`src/rtl/decode_pkg.sv`:
```
// Shared decode/execute definitions: control-bundle bit layout, bubble encoding
// and the occupancy states of the decode->execute pipe register.
package decode_pkg;

    localparam int CTRL_WIDTH      = 8;

    localparam int CTRL_BRANCH     = 7;
    localparam int CTRL_REG_WRITE  = 6;
    localparam int CTRL_MEM_READ   = 5;
    localparam int CTRL_MEM_TO_REG = 4;
    localparam int CTRL_ALU_OP_HI  = 3;
    localparam int CTRL_ALU_OP_LO  = 2;
    localparam int CTRL_MEM_WRITE  = 1;
    localparam int CTRL_ALU_SRC    = 0;

    localparam int ALU_OP_WIDTH    = CTRL_ALU_OP_HI - CTRL_ALU_OP_LO + 1;

    localparam logic [31:0] NOP_INSTR = '0;

    typedef enum logic [1:0] {
        PIPE_EMPTY,
        PIPE_ONE,
        PIPE_FULL
    } pipe_state_e;

    function automatic logic [ALU_OP_WIDTH-1:0] ctrl_alu_op(input logic [CTRL_WIDTH-1:0] ctrl);
        return ctrl[CTRL_ALU_OP_HI:CTRL_ALU_OP_LO];
    endfunction

endpackage

```
`src/rtl/decode_execute_pipe_slot.sv`:
```
// One storage slot of the decode->execute pipe: valid bit plus flat payload register.
// clear wipes valid and payload; drop only invalidates, leaving the payload in place.
module pipe_slot #(
    parameter int WIDTH = 72
) (
    input  logic             clk,
    input  logic             rst_n,
    input  logic             load,
    input  logic             clear,
    input  logic             drop,
    input  logic [WIDTH-1:0] data_in,
    output logic             valid,
    output logic [WIDTH-1:0] data
);

    always_ff @(posedge clk) begin
        if (!rst_n || clear) begin
            valid <= 1'b0;
            data  <= '0;
        end else if (load) begin
            valid <= 1'b1;
            data  <= data_in;
        end else if (drop) begin
            valid <= 1'b0;
        end
    end

endmodule

```
`src/rtl/decode_execute_pipe.sv`:
```
// Decode->execute pipeline register with valid/ready handshake, 2-entry skid buffer and flush.
// Main slot drives out_*; skid slot absorbs the one entry accepted while execute stalls.
module decode_execute_pipe
    import decode_pkg::*;
#(
    parameter int WORD_SIZE  = 32,
    parameter int CTRL_WIDTH = decode_pkg::CTRL_WIDTH
) (
    input  logic                  clk,
    input  logic                  rst_n,
    input  logic                  flush,
    input  logic                  in_valid,
    output logic                  in_ready,
    input  logic [WORD_SIZE-1:0]  in_pc,
    input  logic [WORD_SIZE-1:0]  in_instruction,
    input  logic [CTRL_WIDTH-1:0] in_ctrl,
    output logic                  out_valid,
    input  logic                  out_ready,
    output logic [WORD_SIZE-1:0]  out_pc,
    output logic [WORD_SIZE-1:0]  out_instruction,
    output logic [CTRL_WIDTH-1:0] out_ctrl
);

    localparam int SLOT_W = 2 * WORD_SIZE + CTRL_WIDTH;

    pipe_state_e state;
    pipe_state_e state_next;

    logic              accept;
    logic              retire;

    logic              main_load;
    logic              main_clear;
    logic              main_drop;
    logic              main_from_skid;
    logic              main_valid;
    logic [SLOT_W-1:0] main_data;
    logic [SLOT_W-1:0] main_data_in;

    logic              skid_load;
    logic              skid_clear;
    logic              skid_valid;
    logic [SLOT_W-1:0] skid_data;

    logic [SLOT_W-1:0] in_payload;

    assign in_payload = {in_pc, in_instruction, in_ctrl};

    // skid_valid is a flop output, so in_ready has no combinational input path
    assign in_ready  = !skid_valid;
    assign out_valid = main_valid;

    assign accept = in_valid && in_ready;
    assign retire = main_valid && out_ready;

    assign main_data_in = main_from_skid ? skid_data : in_payload;

    assign {out_pc, out_instruction, out_ctrl} = main_data;

    always_ff @(posedge clk) begin
        if (!rst_n) begin
            state <= PIPE_EMPTY;
        end else begin
            state <= state_next;
        end
    end

    always_comb begin
        state_next     = state;
        main_load      = 1'b0;
        main_clear     = 1'b0;
        main_drop      = 1'b0;
        main_from_skid = 1'b0;
        skid_load      = 1'b0;
        skid_clear     = 1'b0;

        if (flush) begin
            state_next = PIPE_EMPTY;
            main_clear = 1'b1;
            skid_clear = 1'b1;
        end else begin
            case (state)
                PIPE_EMPTY: begin
                    if (accept) begin
                        main_load  = 1'b1;
                        state_next = PIPE_ONE;
                    end
                end
                PIPE_ONE: begin
                    if (accept && retire) begin
                        main_load = 1'b1;
                    end else if (accept) begin
                        skid_load  = 1'b1;
                        state_next = PIPE_FULL;
                    end else if (retire) begin
                        main_drop  = 1'b1;
                        state_next = PIPE_EMPTY;
                    end
                end
                PIPE_FULL: begin
                    // in_ready is low here, so only the skid entry can move forward
                    if (retire) begin
                        main_load      = 1'b1;
                        main_from_skid = 1'b1;
                        skid_clear     = 1'b1;
                        state_next     = PIPE_ONE;
                    end
                end
                default: begin
                    state_next = PIPE_EMPTY;
                    main_clear = 1'b1;
                    skid_clear = 1'b1;
                end
            endcase
        end
    end

    pipe_slot #(
        .WIDTH(SLOT_W)
    ) u_main_slot (
        .clk     (clk),
        .rst_n   (rst_n),
        .load    (main_load),
        .clear   (main_clear),
        .drop    (main_drop),
        .data_in (main_data_in),
        .valid   (main_valid),
        .data    (main_data)
    );

    pipe_slot #(
        .WIDTH(SLOT_W)
    ) u_skid_slot (
        .clk     (clk),
        .rst_n   (rst_n),
        .load    (skid_load),
        .clear   (skid_clear),
        .drop    (1'b0),
        .data_in (in_payload),
        .valid   (skid_valid),
        .data    (skid_data)
    );

endmodule
```
`config.mk`:
```
export PLATFORM = asap7
export DESIGN_NAME = decode_execute_pipe
export DESIGN_NICKNAME = d
export VERILOG_FILES = /design/src/rtl/decode_pkg.sv /design/src/rtl/decode_execute_pipe_slot.sv /design/src/rtl/decode_execute_pipe.sv
export SDC_FILE = /design/constraint.sdc
export NUM_CORES = 1
export LEC_CHECK = 0
export BUFFER_PORTS_ARGS = -buffer_cell BUFx4_ASAP7_75t_R
export CAP_MARGIN = 5
export CORE_MARGIN = 2
export CORE_UTILIZATION = 50
export CORNER = BC
export CTS_CLUSTER_DIAMETER = 5
export DETAILED_ROUTE_END_ITERATION = 8
export PLACE_DENSITY = 0.78
export SLEW_MARGIN = 40
export SYNTH_ARGS = -nofsm -noshare
export SYNTH_HDL_FRONTEND = slang
export SYNTH_SLANG_ARGS = --single-unit
```
`constraint.sdc`:
```
# times in ps, capacitances in fF
create_clock -name clk -period 164 [get_ports clk]
set_input_delay 8.2 -clock clk [delete_from_list [all_inputs] [get_ports clk]]
set_output_delay 8.2 -clock clk [all_outputs]
set_load 2 [all_outputs]
```
`asap7_excerpts/config.mk`:
```
# Some lines of asap7/config.mk
# The design's config.mk overrides what is set with ?=.
export DONT_USE_CELLS          = *x1p*_ASAP7* *xp*_ASAP7*
export DONT_USE_CELLS          += SDF* ICG*
export IO_PLACER_H             ?= M4
export IO_PLACER_V             ?= M5
export PLACE_DENSITY ?= 0.60
export MIN_ROUTING_LAYER       ?= M2
export MIN_CLK_ROUTING_LAYER   ?= M4
export MAX_ROUTING_LAYER       ?= M7
```
`asap7_excerpts/tech.lef`:
```
# Some lines of asap7/lef/asap7_tech_1x_201209.lef
LAYER M2
  TYPE ROUTING ;
  DIRECTION HORIZONTAL ;
  WIDTH 0.018 ;
  PITCH 0.045 0.036 ;
END M2
LAYER M3
  TYPE ROUTING ;
  DIRECTION VERTICAL ;
  PITCH 0.036 ;
  WIDTH 0.018 ;
END M3
LAYER M4
  TYPE ROUTING ;
  DIRECTION HORIZONTAL ;
  PITCH 0.048 ;
  WIDTH 0.024 ;
END M4
LAYER M5
  TYPE ROUTING ;
  DIRECTION VERTICAL ;
  PITCH 0.048 ;
  WIDTH 0.024 ;
END M5
LAYER M6
  TYPE ROUTING ;
  DIRECTION HORIZONTAL ;
  PITCH 0.064 ;
  WIDTH 0.032 ;
END M6
LAYER M7
  TYPE ROUTING ;
  DIRECTION VERTICAL ;
  PITCH 0.064 ;
  WIDTH 0.032 ;
  TYPE ROUTING ;
  DIRECTION VERTICAL ;
END M7
# Some lines of asap7/lef/asap7sc7p5t_28_R_1x_220121a.lef
SITE asap7sc7p5t
  CLASS CORE ;
  SIZE 0.054 BY 0.270 ;
END asap7sc7p5t
```
`asap7_excerpts/setRC.tcl`:
```
# Some lines of asap7/setRC.tcl
# Resistance in kohm and capacitance in fF, per um of wire. Final timing uses extracted values instead.
set_layer_rc -layer M2 -resistance 4.62311E-02 -capacitance 1.84542E-01
set_layer_rc -layer M3 -resistance 3.63251E-02 -capacitance 1.53955E-01
set_layer_rc -layer M4 -resistance 2.03083E-02 -capacitance 1.89434E-01
set_layer_rc -layer M5 -resistance 1.93005E-02 -capacitance 1.71593E-01
set_layer_rc -layer M6 -resistance 1.18619E-02 -capacitance 1.76146E-01
set_layer_rc -layer M7 -resistance 1.25311E-02 -capacitance 1.47030E-01
set_wire_rc -signal -resistance 3.23151E-02 -capacitance 1.73323E-01
set_wire_rc -clock -resistance 5.13971E-02 -capacitance 1.44549E-01
```
`asap7_excerpts/cells.lib`:
```
/* Parts of the Liberty data used for synthesis and timing (excerpt, values as in the source).
   Cells: for some kinds of gate, the type with the most instances after synthesis of run 1. Some
   cells of the worst setup path after layout of run 1 are included. Some of that path's arcs have
   their delay table, with only the index points near the path's slews and loads. All files have the
   units and conditions of the first. Everything else is left out. */
/* asap7/lib/NLDM/asap7sc7p5t_INVBUF_RVT_FF_nldm_220122.lib.gz */
library (asap7sc7p5t_INVBUF_RVT_FF_nldm_211120) {
  delay_model : table_lookup;
  capacitive_load_unit (1,ff);
  leakage_power_unit : "1pW";
  time_unit : "1ps";
  voltage_unit : "1V";
  nom_temperature : 0;
  nom_voltage : 0.77;
  operating_conditions (PVT_0P77V_0C) {
    process : 1;
    temperature : 0;
    voltage : 0.77;
  }
  lu_table_template (delay_template_7x7_x1) {
    variable_1 : input_net_transition;
    variable_2 : total_output_net_capacitance;
  }
  cell (BUFx6f_ASAP7_75t_R) {
    area : 0.1458;
    pin (Y) {
      direction : output;
      function : "A";
      timing () {
        related_pin : "A";
        timing_sense : positive_unate;
        timing_type : combinational;
        cell_fall (delay_template_7x7_x1) {
          index_1 ("10, 20, 40");
          index_2 ("2.88, 5.76, 11.52");
          values ( \
            "13.3651, 14.9841, 17.745", \
            "16.4406, 18.0847, 20.795", \
            "20.8547, 22.59, 25.426" \
          );
        }
      }
    }
    pin (A) {
      direction : input;
      capacitance : 1.33316;
    }
  }
  cell (INVx1_ASAP7_75t_R) {
    area : 0.04374;
    leakage_power () {
      value : 32.6162;
    }
    pin (Y) {
      direction : output;
      function : "!A";
    }
    pin (A) {
      direction : input;
      capacitance : 0.683716;
    }
  }
  cell (INVx3_ASAP7_75t_R) {
    area : 0.0729;
    pin (Y) {
      direction : output;
      function : "!A";
      timing () {
        related_pin : "A";
        timing_sense : negative_unate;
        timing_type : combinational;
        cell_fall (delay_template_7x7_x1) {
          index_1 ("20, 40, 80");
          index_2 ("2.88, 5.76, 11.52");
          values ( \
            "8.23703, 11.5694, 16.7122", \
            "10.3766, 14.8628, 21.7159", \
            "12.9761, 18.9832, 28.1473" \
          );
        }
      }
    }
    pin (A) {
      direction : input;
      capacitance : 1.95945;
    }
  }
}
/* asap7/lib/NLDM/asap7sc7p5t_OA_RVT_FF_nldm_211120.lib.gz */
library (asap7sc7p5t_OA_RVT_FF_nldm_211120) {
  lu_table_template (delay_template_7x7_x1) {
    variable_1 : input_net_transition;
    variable_2 : total_output_net_capacitance;
  }
  cell (OA211x2_ASAP7_75t_R) {
    area : 0.11664;
    leakage_power () {
      value : 109.87;
    }
    pin (Y) {
      direction : output;
      function : "(A1 * B * C) + (A2 * B * C)";
      timing () {
        related_pin : "A2";
        timing_sense : positive_unate;
        timing_type : combinational;
        cell_rise (delay_template_7x7_x1) {
          index_1 ("20, 40, 80, 160");
          index_2 ("1.44, 2.88, 5.76");
          values ( \
            "22.9453, 25.7867, 30.5321", \
            "27.1119, 30.025, 34.8583", \
            "32.6219, 35.5712, 40.3539", \
            "39.4536, 42.5448, 47.4759" \
          );
        }
      }
    }
    pin (A1) {
      direction : input;
      capacitance : 0.541166;
    }
    pin (A2) {
      direction : input;
      capacitance : 0.570419;
    }
    pin (B) {
      direction : input;
      capacitance : 0.437017;
    }
    pin (C) {
      direction : input;
      capacitance : 0.447261;
    }
  }
}
/* asap7/lib/NLDM/asap7sc7p5t_SIMPLE_RVT_FF_nldm_211120.lib.gz */
library (asap7sc7p5t_SIMPLE_RVT_FF_nldm_250407) {
  lu_table_template (delay_template_7x7) {
    variable_1 : input_net_transition;
    variable_2 : total_output_net_capacitance;
  }
  cell (NOR2x2_ASAP7_75t_R) {
    area : 0.1458;
    pin (Y) {
      direction : output;
      function : "(!A * !B)";
      timing () {
        related_pin : "A";
        timing_sense : negative_unate;
        timing_type : combinational;
        cell_rise (delay_template_7x7) {
          index_1 ("5, 10, 20");
          index_2 ("2.88, 5.76, 11.52");
          values ( \
            "8.7579, 12.5229, 19.9704", \
            "10.0268, 13.8147, 21.2859", \
            "11.9701, 16.1739, 23.7155" \
          );
        }
      }
    }
    pin (A) {
      direction : input;
      capacitance : 2.10831;
    }
    pin (B) {
      direction : input;
      capacitance : 2.22658;
    }
  }
  cell (OR3x2_ASAP7_75t_R) {
    area : 0.10206;
    pin (Y) {
      direction : output;
      function : "(A) + (B) + (C)";
      timing () {
        related_pin : "A";
        timing_sense : positive_unate;
        timing_type : combinational;
        cell_fall (delay_template_7x7) {
          index_1 ("10, 20");
          index_2 ("2.88, 5.76, 11.52");
          values ( \
            "26.8677, 31.597, 39.5291", \
            "29.7121, 34.4338, 42.3575" \
          );
        }
      }
    }
    pin (A) {
      direction : input;
      capacitance : 0.654571;
    }
    pin (B) {
      direction : input;
      capacitance : 0.613134;
    }
    pin (C) {
      direction : input;
      capacitance : 0.643408;
    }
  }
}
/* asap7/lib/NLDM/asap7sc7p5t_SEQ_RVT_FF_nldm_220123.lib */
library (asap7sc7p5t_SEQ_RVT_FF_nldm_220123) {
  lu_table_template (delay_template_7x7) {
    variable_1 : input_net_transition;
    variable_2 : total_output_net_capacitance;
  }
  cell (DFFHQNx1_ASAP7_75t_R) {
    area : 0.2916;
    leakage_power () {
      value : 150.698;
    }
    pin (QN) {
      direction : output;
      function : "IQN";
    }
    pin (CLK) {
      direction : input;
      capacitance : 0.52201;
    }
    pin (D) {
      direction : input;
      capacitance : 0.62135;
    }
    ff (IQN,IQNN) {
      clocked_on : "CLK";
      next_state : "!D";
    }
  }
  cell (DFFHQNx2_ASAP7_75t_R) {
    area : 0.30618;
    pin (QN) {
      direction : output;
      function : "IQN";
      timing () {
        related_pin : "CLK";
        timing_sense : non_unate;
        timing_type : rising_edge;
        cell_rise (delay_template_7x7) {
          index_1 ("5, 10, 20");
          index_2 ("2.88, 5.76");
          values ( \
            "43.2268, 49.3688", \
            "44.7913, 50.9558", \
            "47.3786, 53.5183" \
          );
        }
      }
    }
    pin (CLK) {
      direction : input;
      capacitance : 0.521959;
    }
    pin (D) {
      direction : input;
      capacitance : 0.621553;
    }
    ff (IQN,IQNN) {
      clocked_on : "CLK";
      next_state : "!D";
    }
  }
}
```
; ---- Cells and area after synthesis of run 1, for the excerpt's cell types
[synth_cell_usage]
columns = cell_type, count, area_um2
row1 = DFFHQNx1, 148, 43.157
row2 = INVx1, 148, 6.474
row3 = OA211x2, 78, 9.098
row4 = BUFx6f, 9, 1.312
row5 = other types (19), 363, 33.782
row6 = all cells, 746, 93.822

; ---- Cell delays on the worst setup path of the routed design of run 1
; With extracted wires. A load is pins plus wire; the timer also models wire resistance, so a delay can differ from the table's value at that load.
[layout_path_start]
path_kind = reg-to-reg
launch_clock_arrival_ps = 60.5
[layout_arcs]
columns = cell_type, pins, edges, input_wire_delay_ps, input_slew_ps, fanout, output_load_fF, cell_delay_ps
row1 = DFFHQNx2, CLK->QN, rise->rise, 0.0, 11.6, 3, 3.46, 46.3
row2 = INVx3, A->Y, rise->fall, 0.3, 22.2, 5, 4.12, 9.7
row3 = OR3x2, A->Y, fall->fall, 0.3, 12.9, 4, 5.22, 31.2
row4 = BUFx6f, A->Y, fall->fall, 0.8, 20.9, 1, 2.20, 16.2
row5 = NOR2x2, A->Y, fall->rise, 0.2, 5.7, 4, 4.43, 10.8
row6 = BUFx6f, A->Y, rise->rise, 0.4, 17.4, 23, 18.23, 17.3
row7 = OA211x2, A2->Y, rise->rise, 11.8, 42.7, 1, 0.88, 26.3
[layout_path_end]
t_arrival_ps = 232.2
t_required_ps = 216.5
slack_ps = -15.7

==> flow_metrics.env, run 1 <==
export IMPL_status="finished, violations left"
export IMPL_violations="setup timing"
export IMPL_top_usage_layer="M2"
export IMPL_cts_sinks=148
export IMPL_timing_final_max_slew_violations=0
export IMPL_synth_distinct_cells=23
export IMPL_use_m4_pct=3.81
export IMPL_rr_worst_depth=6
export IMPL_cts_root_buf="BUFx4"
export IMPL_leakage_uw=0.100
export IMPL_die_w_microns=17.7
export IMPL_worst_ir_drop_vdd_uv=8440
export IMPL_drive_gt1_share_pct=54.3
export IMPL_use_m3_pct=17.2
export IMPL_dp_cells=993
export IMPL_drt_iter0_drc=177
export IMPL_critical_path_max_fanout=23
export IMPL_final_util_pct=72.7
export IMPL_finalSetupTns_ps=-1465
export IMPL_setup_viol=145
export IMPL_antennaDiodeCount=0
export IMPL_dp_hpwl_microns=1550
export IMPL_detail_route_antenna_nets=0
export IMPL_fin_skew_ps=3.63
export IMPL_grt_max_degree=33
export IMPL_yosysSeqAreaShare_pct=46.0
export IMPL_io_buffer_count=150
export IMPL_period_needed_ps=180
export IMPL_cts_buffers=17
export IMPL_grt_pass1_vias=7307
export IMPL_drc=0
export IMPL_yosysWarningCount=1
export IMPL_htreeDepth=4
export IMPL_start_kind="flip-flop"
export IMPL_stdcell_count=1179
export IMPL_vias_per_cell=6.74
export IMPL_slew_headroom_pct=84.5
export IMPL_wl_per_cell_microns=1.98
export IMPL_route_vias_total=7952
export IMPL_fin_ws_ps=-15.7
export IMPL_wirelength_microns=2330
export IMPL_syn_avg_cell_area_sq_um=0.126
export IMPL_crit_start="state[1]"
export IMPL_core_area_sq_um=184
export IMPL_crit_arrival_ps=232
export IMPL_worst_pin_slew_ps=49.6
export IMPL_pin_count=151
export IMPL_grt_use_m2_pct=19.4
export IMPL_hold_viol_final=0
export IMPL_core_rowCount=50
export IMPL_critPathKind="reg -> reg"
export IMPL_place_congestion=0.559
export IMPL_grt_pass1_wl_microns=3700
export IMPL_rsz0062_at_grt="yes"
export IMPL_initial_core_util_pct=51.1
export IMPL_grtUsageTotal_pct=8.87
export IMPL_drtPass1Iterations=4
export IMPL_hold_class="in -> reg"
export IMPL_ctsLongestPathBuffers=2
export IMPL_die_y_microns=17.7
export IMPL_postSynthNetCount=823
export IMPL_min_from="rst_n"
export IMPL_p_per_area_mw_per_mm2=24400
export IMPL_cp_required_ps=216
export IMPL_drv_cap=0
export IMPL_ys_ff_latch=148
export IMPL_whs_path_depth=4
export IMPL_clock_latency_ps=62
export IMPL_gr_total_overflow=0
export IMPL_final_cell_mix="151 x BUFx4, 151 x BUFx2, 147 x INVx1"
export IMPL_max_freq_mhz=5560
export IMPL_area_growth_pct=42.3
export IMPL_path_clk_slew_ps=12
export IMPL_syn_cell_area_sq_um=93.8
export IMPL_synthCells=746
export IMPL_layout_nets=1145
export IMPL_die_area_sq_um=313
export IMPL_fin_crit_sh_pct=110
export IMPL_reg2reg_from="state[1]"
export IMPL_cts_tree="built"
export IMPL_critPathCaptureType="flip-flop"
## report_power, final
group	internal (uW)	switching [uW]	leakage, uW	total [uW]
sequential	1400	13.0	0.0245	1420
combinational	246	159	0.0707	406
clock	891	539	0.00517	1430
## cell usage after synthesis
master	n	area, sq um
AO32x1	72	8.40
AND4x1	2	0.204
OA211x2	78	9.10
OR3x1	73	6.39
OA31x2	1	0.219
OA21x2	3	0.306
BUFx6f	9	1.31
INVx2	1	0.0583
OR2x2	72	6.30
AO21x1	1	0.0875
OAI21x1	1	0.117
BUFx2	36	2.62
INVx1	148	6.47
AND3x1	2	0.175
NOR2x1	1	0.0875
DFFHQNx1	148	43.2
AND5x2	1	0.292
INVx5	1	0.102
AO21x2	1	0.102
NAND2x1	74	6.47
AND2x2	4	0.350
BUFx3	16	1.40
OR4x1	1	0.102
## repair_timing
action / 4_1_cts / 5_1_grt
gates resized for setup: 21 / 11
cloned: 1 / 3
hold buffers: 151 / 0
endpoints found under the hold margin: 147 / 0
endpoints found under the setup margin: 144 / 147
setup buffers: 0 / 1
pin swaps: 0 / 2
## flip-flops by register name (all words and copies together), names as in the netlist
| signal | flops |
|---|---|
| u_skid_slot.valid | 1 |
| u_main_slot.data | 72 |
| state | 2 |
| u_main_slot.valid | 1 |
| u_skid_slot.data | 72 |
## final timing paths
path                           to  slack [ps]
max reg2reg  u_skid_slot.data[32]         -16
min             u_main_slot.valid           4
max          u_skid_slot.data[32]         -16
min reg2reg  u_main_slot.data[21]          44
## layer usage
| metal | wire length (microns) | up-vias |
|---|---|---|
| M1 | - | 3144 |
| M3 | 1100 | 561 |
| M2 | 847 | 4136 |
| M5 | 101 | 0 |
| M6 | 0 | 0 |
| M7 | 0 | - |
| M4 | 284 | 111 |
## layout make-up
class | count | area [sq um]
timing repair buffer | 364 | 35.0
inverter | 150 | 6.66
sequential | 148 | 43.2
clock inverter | 4 | 0.335
clock buffer | 26 | 5.21
fill | 811 | 50.2
multi-input combinational | 387 | 40.2
tap | 100 | 2.92
## cells by family after synthesis
group	count (synthesis)	share of synthesized area, %
simple gates	230	21.7
buf+inv	211	12.8
compound gates	157	19.5
flops	148	46.0
## through the flow
step / instance area, sq um / hold slack [ps] / total power, uW / worst slack [ps]
floorplan: 96.5 / 25.0 / 1640 / -10.0
global placement: 115 / 42.9 / 1780 / -12.3
detailed placement: 115 / 43.3 / 1780 / -13.9
CTS: 133 / 2.05 / 3260 / -8.34
global route: 134 / 0.869 / 3330 / -18.2
finish: 134 / 3.91 / 3250 / -15.7
## worst max-delay path: stages (launching register included)
cell and delay (ps):
DFFHQNx2 46, INVx3 10, OR3x2 31, BUFx6f 16, NOR2x2 11, BUFx6f 17
OA211x2 26
No activity file was read; power rests on OpenSTA's default activity.
==> inputs of run 2 (changes only) <==
--- a/config.mk
+++ b/config.mk
@@ -12,7 +12,7 @@
 export CORNER = BC
 export CTS_CLUSTER_DIAMETER = 5
 export DETAILED_ROUTE_END_ITERATION = 8
-export PLACE_DENSITY = 0.78
+export PLACE_DENSITY = 0.83
 export SLEW_MARGIN = 40
 export SYNTH_ARGS = -nofsm -noshare
 export SYNTH_HDL_FRONTEND = slang
==> flow_metrics.env, run 2 (synthesis gave the netlist of run 1 again) <==
export IMPL_rr_worst_depth=5
export IMPL_die_area_sq_um=313
export IMPL_crit_arrival_ps=241
export IMPL_htreeDepth=4
export IMPL_whs_ps=3.98
export IMPL_largestRegisters="u_main_slot.data: 72 flops, u_skid_slot.data: 72 flops, state: 2 flops"
export IMPL_gr_total_overflow=0
export IMPL_slew_headroom_pct=85.0
export IMPL_leakage_uw=0.104
export IMPL_status="finished, violations left"
export IMPL_antennaDiodeCount=0
export IMPL_area_growth_pct=45.0
export IMPL_drtPass1Iterations=4
export IMPL_core_rowCount=50
export IMPL_initial_core_util_pct=51.1
export IMPL_wirelength_microns=2580
export IMPL_fin_ws_ps=-18.9
export IMPL_grt_pass1_vias=7610
export IMPL_core_area_sq_um=184
export IMPL_layout_nets=1157
export IMPL_crit_path_cell_trace="INVx5, AO21x2, OA211x2, BUFx6f, AO32x1"
export IMPL_die_y_microns=17.7
export IMPL_slowest_delay_ps=51
export IMPL_critical_path_max_fanout=23
export IMPL_start_kind="flip-flop"
export IMPL_cts_root_buf="BUFx4"
export IMPL_final_cell_mix="151 x BUFx4, 151 x BUFx2, 147 x INVx1"
export IMPL_drt_iter0_drc=198
export IMPL_grtUsageTotal_pct=9.38
export IMPL_p_per_area_mw_per_mm2=24400
export IMPL_fin_skew_ps=4.31
export IMPL_critPathCaptureType="flip-flop"
export IMPL_pin_count=151
export IMPL_max_freq_mhz=5470
export IMPL_drv_cap=0
export IMPL_grt_pass1_wl_microns=3890
export IMPL_cts_tree="built"
export IMPL_drive_gt1_share_pct=55.0
export IMPL_worst_pin_slew_ps=48.1
export IMPL_violations="setup timing"
export IMPL_timing_final_max_slew_violations=0
export IMPL_hold_class="in -> reg"
export IMPL_setup_viol=147
export IMPL_wl_per_cell_microns=2.16
export IMPL_cts_buffers=17
export IMPL_drc=0
export IMPL_grt_max_degree=38
export IMPL_cp_required_ps=222
export IMPL_period_needed_ps=183
export IMPL_vias_per_cell=6.91
export IMPL_path_clk_slew_ps=14
export IMPL_hold_viol_final=0
export IMPL_route_vias_total=8239
export IMPL_dp_hpwl_microns=1550
export IMPL_clock_latency_ps=63
export IMPL_rsz0062_at_grt="yes"
export IMPL_ctsLongestPathBuffers=2
export IMPL_critPathKind="reg -> reg"
export IMPL_place_congestion=0.555
export IMPL_whs_path_depth=4
export IMPL_die_w_microns=17.7
export IMPL_cts_sinks=148
export IMPL_p_total_uw=3310
export IMPL_io_buffer_count=150
export IMPL_critPathSlowestCell="DFFHQNx2"
export IMPL_worst_ir_drop_vdd_uv=9740
export IMPL_fin_crit_sh_pct=112
export IMPL_detail_route_antenna_nets=0
run 2: cell count changes in the layout (fill, tap and decap cells not counted), sizes merged:
cell	change
BUF	+7
AND2	+1
INV	+5
CKINVDC	+1
run 2: final cells by class:
cell class	count	area [sq um]
Clock buffer	22	4.71
Clock inverter	10	1.21
Fill cell	731	47.6
Inverter	150	6.65
Multi-Input combinational cell	388	40.4
Sequential cell	148	43.2
Tap cell	100	2.92
Timing Repair Buffer	375	37.0
run 2: where the power goes:
group / internal [uW] / switching (uW)
Combinational: 264 / 167
Sequential: 1400 / 13.3
Clock: 853 / 614
run 2: path summary, 6_finish.rpt:
kind | startpoint | to | slack (ps)
max | u_main_slot.valid | u_main_slot.data[22] | -19
min | rst_n | u_main_slot.valid | 4
max reg2reg | u_main_slot.valid | u_main_slot.data[22] | -19
min reg2reg | u_main_slot.data[26] | u_main_slot.data[26] | 44
run 2: timing repair:
item,4_1_cts,5_1_grt
setup endpoints to repair,145,147
hold endpoints to repair,147,0
hold buffers,151,0
gates cloned,6,9
setup buffers,2,4
pin swaps,4,3
gates resized for setup,27,19
run 2: per-layer routing:
metal  routed length, microns  global-route usage [%]
M2                        850                    19.5
M3                       1290                    19.4
M4                        344                    4.04
M5                         87                    2.62
M6                          2                       0
M7                          0                       0
run 2: stage by stage:
| step | worst slack [ps] | utilization (%) | cell area, sq um | setup TNS, ps | cells |
|---|---|---|---|---|---|
| floorplan | -10.0 | - | 96.5 | -1258 | 746 |
| global placement | -20.5 | 62.5 | 115 | -2311 | 989 |
| detailed placement | -22.8 | 62.5 | 115 | -2581 | 989 |
| CTS | -11.7 | 72.7 | 134 | -1253 | 1180 |
| global route | -21.2 | 74.1 | 136 | -2534 | 1193 |
| finish | -18.9 | 74.1 | 136 | -2036 | 1193 |
run 2: worst max-delay path, delay by kind of cell (launching register included):
kind,cells,cell delay (ps)
compound gates,3,87
flops,1,51
buf+inv,2,29
